--- src/rtl/slot_pkg.sv ---
// Shared types and constants for the 3x3 slot machine sequencer.
package slot_pkg;

    typedef enum logic [2:0] {
        IDLE   = 3'd0,
        SPIN   = 3'd1,
        EVAL   = 3'd2,
        COMMIT = 3'd3,
        PAY    = 3'd4
    } state_t;

    localparam int SYM_W      = 3;
    localparam int NCELL      = 9;
    localparam int NLINE      = 8;
    localparam int CREDIT_MAX = 255;

    // Payline table. Each 12-bit entry holds three 4-bit cell indices,
    // the first cell of the line in the low nibble. Cell i = row*3+col.
    //   0-2 rows, 3-5 columns, 6 diagonal, 7 anti-diagonal.
    localparam logic [NLINE-1:0][11:0] PAYLINES = {
        12'h642,    // line 7: 2,4,6
        12'h840,    // line 6: 0,4,8
        12'h852,    // line 5: 2,5,8
        12'h741,    // line 4: 1,4,7
        12'h630,    // line 3: 0,3,6
        12'h876,    // line 2: 6,7,8
        12'h543,    // line 1: 3,4,5
        12'h210     // line 0: 0,1,2
    };

    // Cell index of position k (0..2) along payline 'line'.
    function automatic logic [3:0] line_cell(input logic [2:0] line, input logic [1:0] k);
        logic [11:0] entry;
        entry = PAYLINES[line];
        return entry[{k, 2'b00} +: 4];
    endfunction

endpackage

--- src/rtl/slot_line_eval.sv ---
// Combinational pay for one payline: three matching low symbols pay (s+1)*PAY_MULT.
module slot_line_eval
    import slot_pkg::*;
#(
    parameter int PAY_MULT = 1
) (
    input  logic [SYM_W-1:0] sym_a,
    input  logic [SYM_W-1:0] sym_b,
    input  logic [SYM_W-1:0] sym_c,
    output logic [7:0]       pay
);

    logic [31:0] prod;

    // Matching triple of symbol 0..4 pays; the product saturates at 8 bits.
    always_comb begin
        pay  = 8'd0;
        prod = (32'(sym_a) + 32'd1) * 32'(PAY_MULT);
        if ((sym_a == sym_b) && (sym_b == sym_c) && (sym_a <= 3'd4)) begin
            pay = (prod > 32'd255) ? 8'hFF : prod[7:0];
        end
    end

endmodule

--- src/rtl/slot_game_ctrl.sv ---
// Slot machine sequencer: credit, spin gating, serial payline scoring, hopper payout.
module slot_game_ctrl
    import slot_pkg::*;
#(
    parameter int BET      = 1,
    parameter int PAY_MULT = 1
) (
    input  logic        clk,
    input  logic        clrb,
    input  logic        coin_in,
    input  logic        start,
    input  logic        cashout,
    input  logic [8:0]  stop,
    input  logic [26:0] reel_sym,
    input  logic        hopper_ack,
    output logic [8:0]  spin_en,
    output logic        hopper_req,
    output logic [7:0]  credit,
    output logic [7:0]  win,
    output logic        busy
);

    state_t              state_reg;
    logic [2:0]          line_idx_reg;
    logic [26:0]         snapshot_reg;

    logic [SYM_W-1:0]    snap_cell [NCELL];
    logic [SYM_W-1:0]    sym_a, sym_b, sym_c;
    logic [7:0]          line_pay;
    logic [7:0]          win_next;
    logic [7:0]          credit_next;
    logic [8:0]          spin_en_next;
    logic                start_ok, pay_ok, ack_ok;

    // Unpack the snapshot into per-cell symbols for the line mux.
    genvar gi;
    generate
        for (gi = 0; gi < NCELL; gi++) begin : g_cell
            assign snap_cell[gi] = snapshot_reg[SYM_W*gi +: SYM_W];
        end
    endgenerate

    // Select the three cells of the line currently being scored.
    always_comb begin
        sym_a = snap_cell[line_cell(line_idx_reg, 2'd0)];
        sym_b = snap_cell[line_cell(line_idx_reg, 2'd1)];
        sym_c = snap_cell[line_cell(line_idx_reg, 2'd2)];
    end

    slot_line_eval #(
        .PAY_MULT (PAY_MULT)
    ) u_line_eval (
        .sym_a (sym_a),
        .sym_b (sym_b),
        .sym_c (sym_c),
        .pay   (line_pay)
    );

    // Next credit as a single net update: coin, committed win, minus bet or dispensed coin.
    always_comb begin
        int unsigned sum;
        int unsigned debit;
        start_ok    = (state_reg == IDLE) && start && (int'(credit) >= BET);
        pay_ok      = (state_reg == IDLE) && cashout && !start_ok && (credit != 8'd0);
        ack_ok      = (state_reg == PAY) && hopper_ack;
        sum         = int'(credit) + (coin_in ? 1 : 0)
                    + ((state_reg == COMMIT) ? int'(win) : 0);
        debit       = start_ok ? BET : (ack_ok ? 1 : 0);
        sum         = sum - debit;
        credit_next = (sum > CREDIT_MAX) ? 8'hFF : sum[7:0];
    end

    // Saturating win accumulation and stop masking.
    always_comb begin
        logic [8:0] wsum;
        wsum         = {1'b0, win} + {1'b0, line_pay};
        win_next     = wsum[8] ? 8'hFF : wsum[7:0];
        spin_en_next = spin_en & ~stop;
    end

    // Main sequencer with registered outputs.
    always_ff @(posedge clk or negedge clrb) begin
        if (!clrb) begin
            state_reg    <= IDLE;
            line_idx_reg <= 3'd0;
            snapshot_reg <= '0;
            spin_en      <= '0;
            hopper_req   <= 1'b0;
            credit       <= 8'd0;
            win          <= 8'd0;
            busy         <= 1'b0;
        end else begin
            credit <= credit_next;
            case (state_reg)
                IDLE: begin
                    if (start_ok) begin
                        state_reg <= SPIN;
                        spin_en   <= 9'h1FF;
                        win       <= 8'd0;
                        busy      <= 1'b1;
                    end else if (pay_ok) begin
                        state_reg  <= PAY;
                        hopper_req <= 1'b1;
                        busy       <= 1'b1;
                    end
                end
                SPIN: begin
                    spin_en <= spin_en_next;
                    if (spin_en_next == 9'd0) begin
                        snapshot_reg <= reel_sym;
                        line_idx_reg <= 3'd0;
                        state_reg    <= EVAL;
                    end
                end
                EVAL: begin
                    win          <= win_next;
                    line_idx_reg <= line_idx_reg + 3'd1;
                    if (line_idx_reg == 3'd7) begin
                        state_reg <= COMMIT;
                    end
                end
                COMMIT: begin
                    state_reg <= IDLE;
                    busy      <= 1'b0;
                end
                PAY: begin
                    if (credit_next == 8'd0) begin
                        state_reg  <= IDLE;
                        hopper_req <= 1'b0;
                        busy       <= 1'b0;
                    end
                end
                default: begin
                    state_reg  <= IDLE;
                    spin_en    <= '0;
                    hopper_req <= 1'b0;
                    busy       <= 1'b0;
                end
            endcase
        end
    end

endmodule

--- config.mk ---
export PLATFORM = asap7
export DESIGN_NAME = slot_game_ctrl
export DESIGN_NICKNAME = d
export VERILOG_FILES = /design/src/rtl/slot_pkg.sv /design/src/rtl/slot_line_eval.sv /design/src/rtl/slot_game_ctrl.sv
export SDC_FILE = /design/constraint.sdc
export NUM_CORES = 1
export LEC_CHECK = 0
export BUFFER_PORTS_ARGS = -buffer_cell BUFx2_ASAP7_75t_R
export CORE_MARGIN = 1
export CORE_UTILIZATION = 59
export CORNER = BC
export CTS_CLUSTER_DIAMETER = 40
export DETAILED_ROUTE_END_ITERATION = 8
export HOLD_SLACK_MARGIN = 2.0
export PLACE_DENSITY = 0.86
export SLEW_MARGIN = 25
export SYNTH_ARGS = -nofsm -noshare
export SYNTH_HDL_FRONTEND = slang
export SYNTH_SLANG_ARGS = --single-unit
--- constraint.sdc ---
# times in ps, capacitances in fF
create_clock -name clk -period 480 [get_ports clk]
set_input_delay 24 -clock clk [delete_from_list [all_inputs] [get_ports clk]]
set_output_delay 24 -clock clk [all_outputs]
set_load 2 [all_outputs]
### Word-level counts from Yosys, hierarchy flattened

Memory sizes are Yosys's and may differ from the RTL's.
Index checks and enable logic that the tools add are counted.

| operators by class | value |
|---|---|
| add/sub/neg operators | 6 |
| order comparisons | 8 |
| equality and inequality tests | 14 |
| multiplexer cells | 36 |
| bitwise operators | 8 |
| reductions and logical operators | 25 |

Operator list:

| operator | count |
|---|---|
| $gt A32 B8 Y1 const B | 2 |
| $mux W8 | 6 |
| $bmux W3 S4 | 3 |
| $mux W3 | 12 |
| $pmux W9 S3 | 1 |
| $pmux W8 S2 | 1 |
| $ge A5 B5 Y1 const B | 3 |
| $not A4 Y5 | 3 |
| $mux W12 | 1 |
| $pmux W3 S4 | 1 |
| $sub A10 B1 Y11 | 1 |
| $add A9 B8 Y10 | 1 |
| $ne A2 B2 Y1 const B | 5 |
| $add A8 B1 Y9 | 1 |
| $add A8 B8 Y9 | 1 |
| $and A9 B9 Y9 | 1 |
| $logic_not A9 Y1 | 1 |
| $mux W9 | 1 |
| $not A9 Y9 | 1 |
| $ge A8 B1 Y1 const B | 1 |
| $logic_and A1 B1 Y1 | 8 |
| $logic_not A8 Y1 | 1 |
| $reduce_and A2 Y1 | 4 |
| $reduce_and A4 Y1 | 2 |
| 21 further kinds | 35 |

| word-level totals | value |
|---|---|
| register bits after elaboration | 60 |
| bits in read-only memories | 96 |
| input bits | 42 |
| output and inout bits | 27 |
| word-level logic and storage cells | 106 |
| memories kept | 1 |

Memory list:

| memory | depth | bits a word | rd ports | clocked after Yosys merged registers in | wr ports | RTL line | RTL |
|---|---|---|---|---|---|---|---|
| (name not given) | 8 | 12 | 1 | 0 | 0 | slot_pkg.sv:34 | `entry = PAYLINES[line];` |

### Longest topological paths before layout

| depth | value |
|---|---|
| depth after elaboration | 13 |
| depth in mapped cells | 18 |

### Modules after synthesis

From an unflattened synthesis, not the netlist that was laid out.

| unflattened totals | value |
|---|---|
| cells, all modules | 539 |
| area, all modules | 69.736 µm² |

Modules (own cells, without submodules):

| module | times used | cells each | area each (µm²) | seq. area each (µm²) |
|---|---|---|---|---|
| slot_game_ctrl | 1 | 518 | 67.651 | 22.745 |
| slot_line_eval | 1 | 21 | 2.085 | 0.000 |

### Least setup slack after synthesis

OpenSTA, ideal clock, no wires.

| timing path | value |
|---|---|
| path type | reg2reg |
| start | register state_reg[0] |
| end | register hopper_req |
| setup time | 5.7 ps |
| arrival time | 396.9 ps |
| path slack | 77.3 ps |
| cell stages (with the launch flop) | 18 |
| path buffers | 3 |
| cells stage by stage | DFFASRHQNx1 > BUFx3 > BUFx6f > BUFx2 > AND3x1 > NAND3x1 > AOI21x1 > FAx1 > INVx1 > FAx1 > INVx1 > MAJx2 > AO222x2 > XNOR2x2 > NAND2x1 > OR4x1 > OR4x1 > AO221x1 |

| on the way | value |
|---|---|
| word-level cells in the longest chain between the ends | 10 |
| elaborated cells on any way between the ends | 27 |

RTL lines:

| element | RTL line | RTL |
|---|---|---|
| start: declaration | slot_game_ctrl.sv:23 | `state_t state_reg;` |
| start signal: assignment | slot_game_ctrl.sv:84 | `state_reg <= IDLE;` |
| start signal: assignment | slot_game_ctrl.sv:97 | `state_reg <= SPIN;` |
| start signal: assignment | slot_game_ctrl.sv:102 | `state_reg <= PAY;` |
| parallel branches: the longest is 10 deep, another holds $gt A32 B8 Y1 | -- |  |
| end signal: assignment | slot_game_ctrl.sv:88 | `hopper_req <= 1'b0;` |
| end signal: assignment | slot_game_ctrl.sv:129 | `hopper_req <= 1'b0;` |
| end signal: assignment | slot_game_ctrl.sv:136 | `hopper_req <= 1'b0;` |
| end: declaration | slot_game_ctrl.sv:17 | `output logic hopper_req,` |

Several ways; the timed one is not identified.
A chain may end at the register's enable or synchronous reset.

### Worst setup path in the final report

| timing path | value |
|---|---|
| start | register line_idx_reg[2] |
| end | register win[6] |

| on the way | value |
|---|---|
| word-level cells in the longest chain between the ends | 13 |
| elaborated cells on any way between the ends | 26 |

RTL lines:

| element | RTL line | RTL |
|---|---|---|
| start: declaration | slot_game_ctrl.sv:24 | `logic [2:0] line_idx_reg;` |
| start signal: assignment | slot_game_ctrl.sv:117 | `line_idx_reg <= line_idx_reg + 3'd1;` |
| $mem_v2 Z8 W12 * | -- |  |
| $mux W12 (implied by the code) * | slot_pkg.sv:34 |  |
| $not A4 Y5, on equally long branches | slot_game_ctrl.sv:45, slot_game_ctrl.sv:46, slot_game_ctrl.sv:47 |  |
| $bmux W3 S4, on equally long branches | slot_game_ctrl.sv:45, slot_game_ctrl.sv:46, slot_game_ctrl.sv:47 |  |
| $mux W3, on equally long branches (2 in a row) | slot_game_ctrl.sv:45, slot_game_ctrl.sv:46, slot_game_ctrl.sv:47 |  |
| $add A3 B1 Y4 or $eq A3 B3 Y1 (tied branches) | slot_line_eval.sv:18, slot_line_eval.sv:19 |  |
| $gt A32 B8 Y1 or $logic_and A1 B1 Y1 (tied branches) | slot_line_eval.sv:20, slot_line_eval.sv:19 |  |
| $mux W8 or $logic_and A1 B1 Y1 (tied branches) | slot_line_eval.sv:20, slot_line_eval.sv:19 |  |
| $mux W8 * | slot_line_eval.sv:19 | `if ((sym_a == sym_b) && (sym_b == sym_c) && (sym_a <= 3'd4)) begin` |
| $add A8 B8 Y9 * | slot_game_ctrl.sv:76 | `wsum = {1'b0, win} + {1'b0, line_pay};` |
| $mux W8 * | slot_game_ctrl.sv:77 | `win_next = wsum[8] ? 8'hFF : wsum[7:0];` |
| $pmux W8 S2 * | slot_game_ctrl.sv:94 | `case (state_reg)` |
| end signal: assignment | slot_game_ctrl.sv:116 | `win <= win_next;` |
| end: declaration | slot_game_ctrl.sv:19 | `output logic [7:0] win,` |

Every way passes the cells marked *; elsewhere a longest branch is shown, timed or not. The select of a mux whose other input is x is not followed.

==> flow_results.org <==
** Run status
- The run finished with clean final reports.

** Critical path
- Of all nets on the critical path, the largest fanout is 13.
- Crit. End Element :: register
- Among all stages on the critical path, the largest delay is contributed by DFFASRHQNx1_ASAP7_75t_R.
- The worst setup path is launched from a register.
- The signal on the critical path passes through NAND2x1 > NOR2x1 > AO222x2 > AO21x1 > OA211x2 > AO32x1 > OA21x2 > NAND3x1 > FAx1 > FAx1 > OR3x1 > OR3x1 > OR3x1 > AND3x1.
- In this design, the stage delay of the slowest critical-path cell is 75 ps.
- STA puts the critical path data arrival time at 463 ps.
- The critical path is of the reg2reg type.
- Endpoint required time on the critical path :: 512 ps
- Counting stages on the worst path, the most repeated cell is OR3x1_ASAP7_75t_R.

** Layout
- The library cells used most frequently in the layout, excluding fill and tap cells, are BUFx2_ASAP7_75t_R, AO21x1_ASAP7_75t_R, DFFASRHQNx1_ASAP7_75t_R, TIEHIx1_ASAP7_75t_R, INVx1_ASAP7_75t_R.
- Share of final-layout standard cells stronger than drive strength 1 :: 36.39%
- In the final layout, the multi-input gates occupy 39.09 µm².
- Final net count :: 728
- Final core utilization :: 72.72%
- The library cell used most frequently in the layout, excluding fill and tap cells, is BUFx2_ASAP7_75t_R.
- The finished cells cover 81.46 µm².
- In the final layout, flip-flops and latches occupy 22.74 µm².
- Max FFs per register :: 27
- Count of antenna diodes in the layout :: 0
- After filler insertion, the fill cell instance count of the layout stands at 551.
- Layout Area Growth over Synthesis :: 20.80%

** STA
- Unrepaired setup endpoints after global routing :: false
- The worst path in the final design needs a cycle of 430.6 ps, including I/O delays and setup.
- Setup slack after layout :: 49.43 ps
- Max Fclk :: 2.323 GHz
- Transition time at the pin with the least slew margin :: 205.2 ps
- For the final routed database, the setup TNS stands at 0 ps.
- Final worst-path cycle share :: 89.70%
- Measured against its own limit, the worst slew margin works out to 35.88%.
- Final setup violating endpoints :: 0
- Between clock sinks in the finished design, the worst skew comes to 3.148 ps.
- Hold Violations, Final :: 0
- Final Slew Violations :: 0

** Drt
- The highest layer touched by signal routing is M5.
- The final layout contains routed wiring with a total length of 1502 µm.
- Once detail routing completed, the nets flagged for antenna violations numbered 0.
- After detailed routing, the M3 layer carries 833 µm of wire.
- Routed wire length per instance :: 1.963 µm
- Summed over all nets, wire length on M4 after detailed routing comes to 152 µm.
- Number of search-and-repair iterations in the first detailed-routing pass :: 4
- Number of vias in the routed layout :: 5551
- After detailed routing, the number of vias per cell comes to 7.256.
- After detailed routing, the wire length on M2 is 470 µm.
- Drt first-iter violations :: 116
- Final routed DRC violation total :: 0

** Placed design
- Pre-CTS WS :: 59.13 ps
- Buffers placed on the I/O ports in this run total 68.
- Post-detailed-placement half-perimeter wirelength :: 1098 µm
- Final RePlAce weighted congestion :: 0.5409
- Once placement finished, the instance area stood at 75.04 µm².

** Global route
- GRT Residual Overflow :: 0
- Largest net degree at the start of global routing :: 61
- Global-route wire length before repair :: 2499 µm
- For this run, the total global-route usage over all layers was measured as 11.63%.
- The number of global-route vias before repair came to 5307.

** Synth
- Fraction of registers with async set or reset after synthesis :: 100.0%
- Count of distinct cell types in the synthesized netlist :: 44
- For this run, the number of Yosys warnings is 1.
- Per-instance average area after synthesis :: 0.1322 µm²
- Flip-flop and latch count after synthesis :: 60
- Among all flip-flop cells after synthesis, the most frequent one is DFFASRHQNx1_ASAP7_75t_R.
- Post-Syn Instances :: 510
- The mapped netlist covers 67.43 µm².
- The share of the Yosys chip area taken by registers is 33.73%.

** Clocking
- The clock tree synthesis step divided the H-tree into 3 levels.
- TritonCTS built the clock tree.
- Post-cts repair resize count :: 0
- The tree is rooted in a BUFx4_ASAP7_75t_R.
- Clock buffer depth :: 2
- For this design, the sink count on the clock tree is 60.
- Clock-pin slew was measured on the worst setup and hold paths at 16 ps.
- CTS buffer count :: 9
- For the worst-skew pair, the clock arrives at the later sink with an insertion delay of 46 ps.

** Flow run
- Across the run, the number of max-cap violations was 0.

** Floorplan
- Die area :: 161.0 µm²
- In this run the count of I/O pins placed on the die edge is 69.
- Initial Util :: 60.20%
- Number of cell rows :: 39
- The core region is 112.0 µm².
- Die X-Extent :: 12.69 µm
- Die Y :: 12.69 µm

** Power and ir drop
- The analysis attributes to cell leakage a power of 42.17 nW.
- Power after layout :: 1.642 mW
- Cell Pwr Density :: 20160 nW/µm²
- The worst-case IR drop observed on VDD is 9.153 mV.

** Worst hold path
- In this run the worst hold path is classified as in2reg.
==> report_power, final <==
group          internal, mW  switching [mW]
Combinational         0.531           0.527
Sequential            0.307           0.110
Clock                0.0960          0.0717
==> metal layers <==
| layer | global-route usage, % | vias up |
|---|---|---|
| M7 | 0 | - |
| M6 | 0 | 0 |
| M5 | 2.915 | 0 |
| M4 | 2.822 | 53 |
| M3 | 26.25 | 397 |
| M2 | 24.23 | 3020 |
| M1 | - | 2081 |
==> per-stage QoR <==
step	std cells	hold slack, ps
after CTS	764	2.274
after floorplan	569	7.097
after global routing	765	3.979
final	765	4.500
after global placement	688	38.68
after detailed placement	688	38.83
==> cells by family after synthesis <==
| logic type | synth area share, % |
|---|---|
| other | 0.06486 |
| xor gates and xnor gates | 4.043 |
| DFF | 33.73 |
| buffers and inverters | 8.238 |
| AOI/OAI and AO/OA | 28.61 |
| adders and majority gates | 1.405 |
| and+or+nand+nor | 23.91 |
==> repair_timing <==
| item | CTS | global route |
|---|---|---|
| hold endpoints to repair | 35 | 1 |
| setup buffers | 0 | 0 |
| hold buffers | 60 | 1 |
==> path summary, 6_finish.rpt <==
| check | startpoint | endpoint | slack (ps) | cells after the start |
|---|---|---|---|---|
| min reg2reg | spin_en[7]$_DFFE_PN0P_ | spin_en[7]$_DFFE_PN0P_ | 52 | 2 |
| max in group asynchronous | clrb | spin_en[7]$_DFFE_PN0P_ | 425 | 1 |
| max | line_idx_reg[2]$_DFFE_PN0P_ | win[6]$_DFFE_PN0P_ | 49 | 14 |
| min in group asynchronous | clrb | credit[0]$_DFF_PN0_ | 13 | 1 |
| min | cashout | state_reg[2]$_DFFE_PN0P_ | 5 | 3 |
| max reg2reg | line_idx_reg[2]$_DFFE_PN0P_ | win[6]$_DFFE_PN0P_ | 49 | 14 |
==> area by class of cell <==
cell class,instances,area share (%)
clock inverter,2,0.1969
tie,60,3.222
clock buffer,14,2.219
inverter,55,3.007
tap,78,2.792
multi-input combinational,358,47.99
sequential,60,27.92
timing repair buffer,138,12.65
==> cells in the mapped netlist, types with 14 or more instances <==
master	instances	share of area, %
AO21x1_ASAP7_75t_R	62	8.0
DFFASRHQNx1_ASAP7_75t_R	60	34
INVx1_ASAP7_75t_R	53	3.4
NOR2x1_ASAP7_75t_R	49	6.4
BUFx2_ASAP7_75t_R	25	2.7
AND3x1_ASAP7_75t_R	21	2.7
NAND2x1_ASAP7_75t_R	20	2.6
OR3x1_ASAP7_75t_R	18	2.3
OAI21x1_ASAP7_75t_R	17	2.9
OA21x2_ASAP7_75t_R	16	2.4
OR2x2_ASAP7_75t_R	16	2.1
AND4x1_ASAP7_75t_R	14	2.1
==> worst max-delay path, delay by kind of cell (launching register included) <==
kind,cells,cell delay (ps)
simple gates,7,165
compound gates,5,125
flops,1,75
fa+ha+maj,2,47
Power figures use the tool's default switching activity.
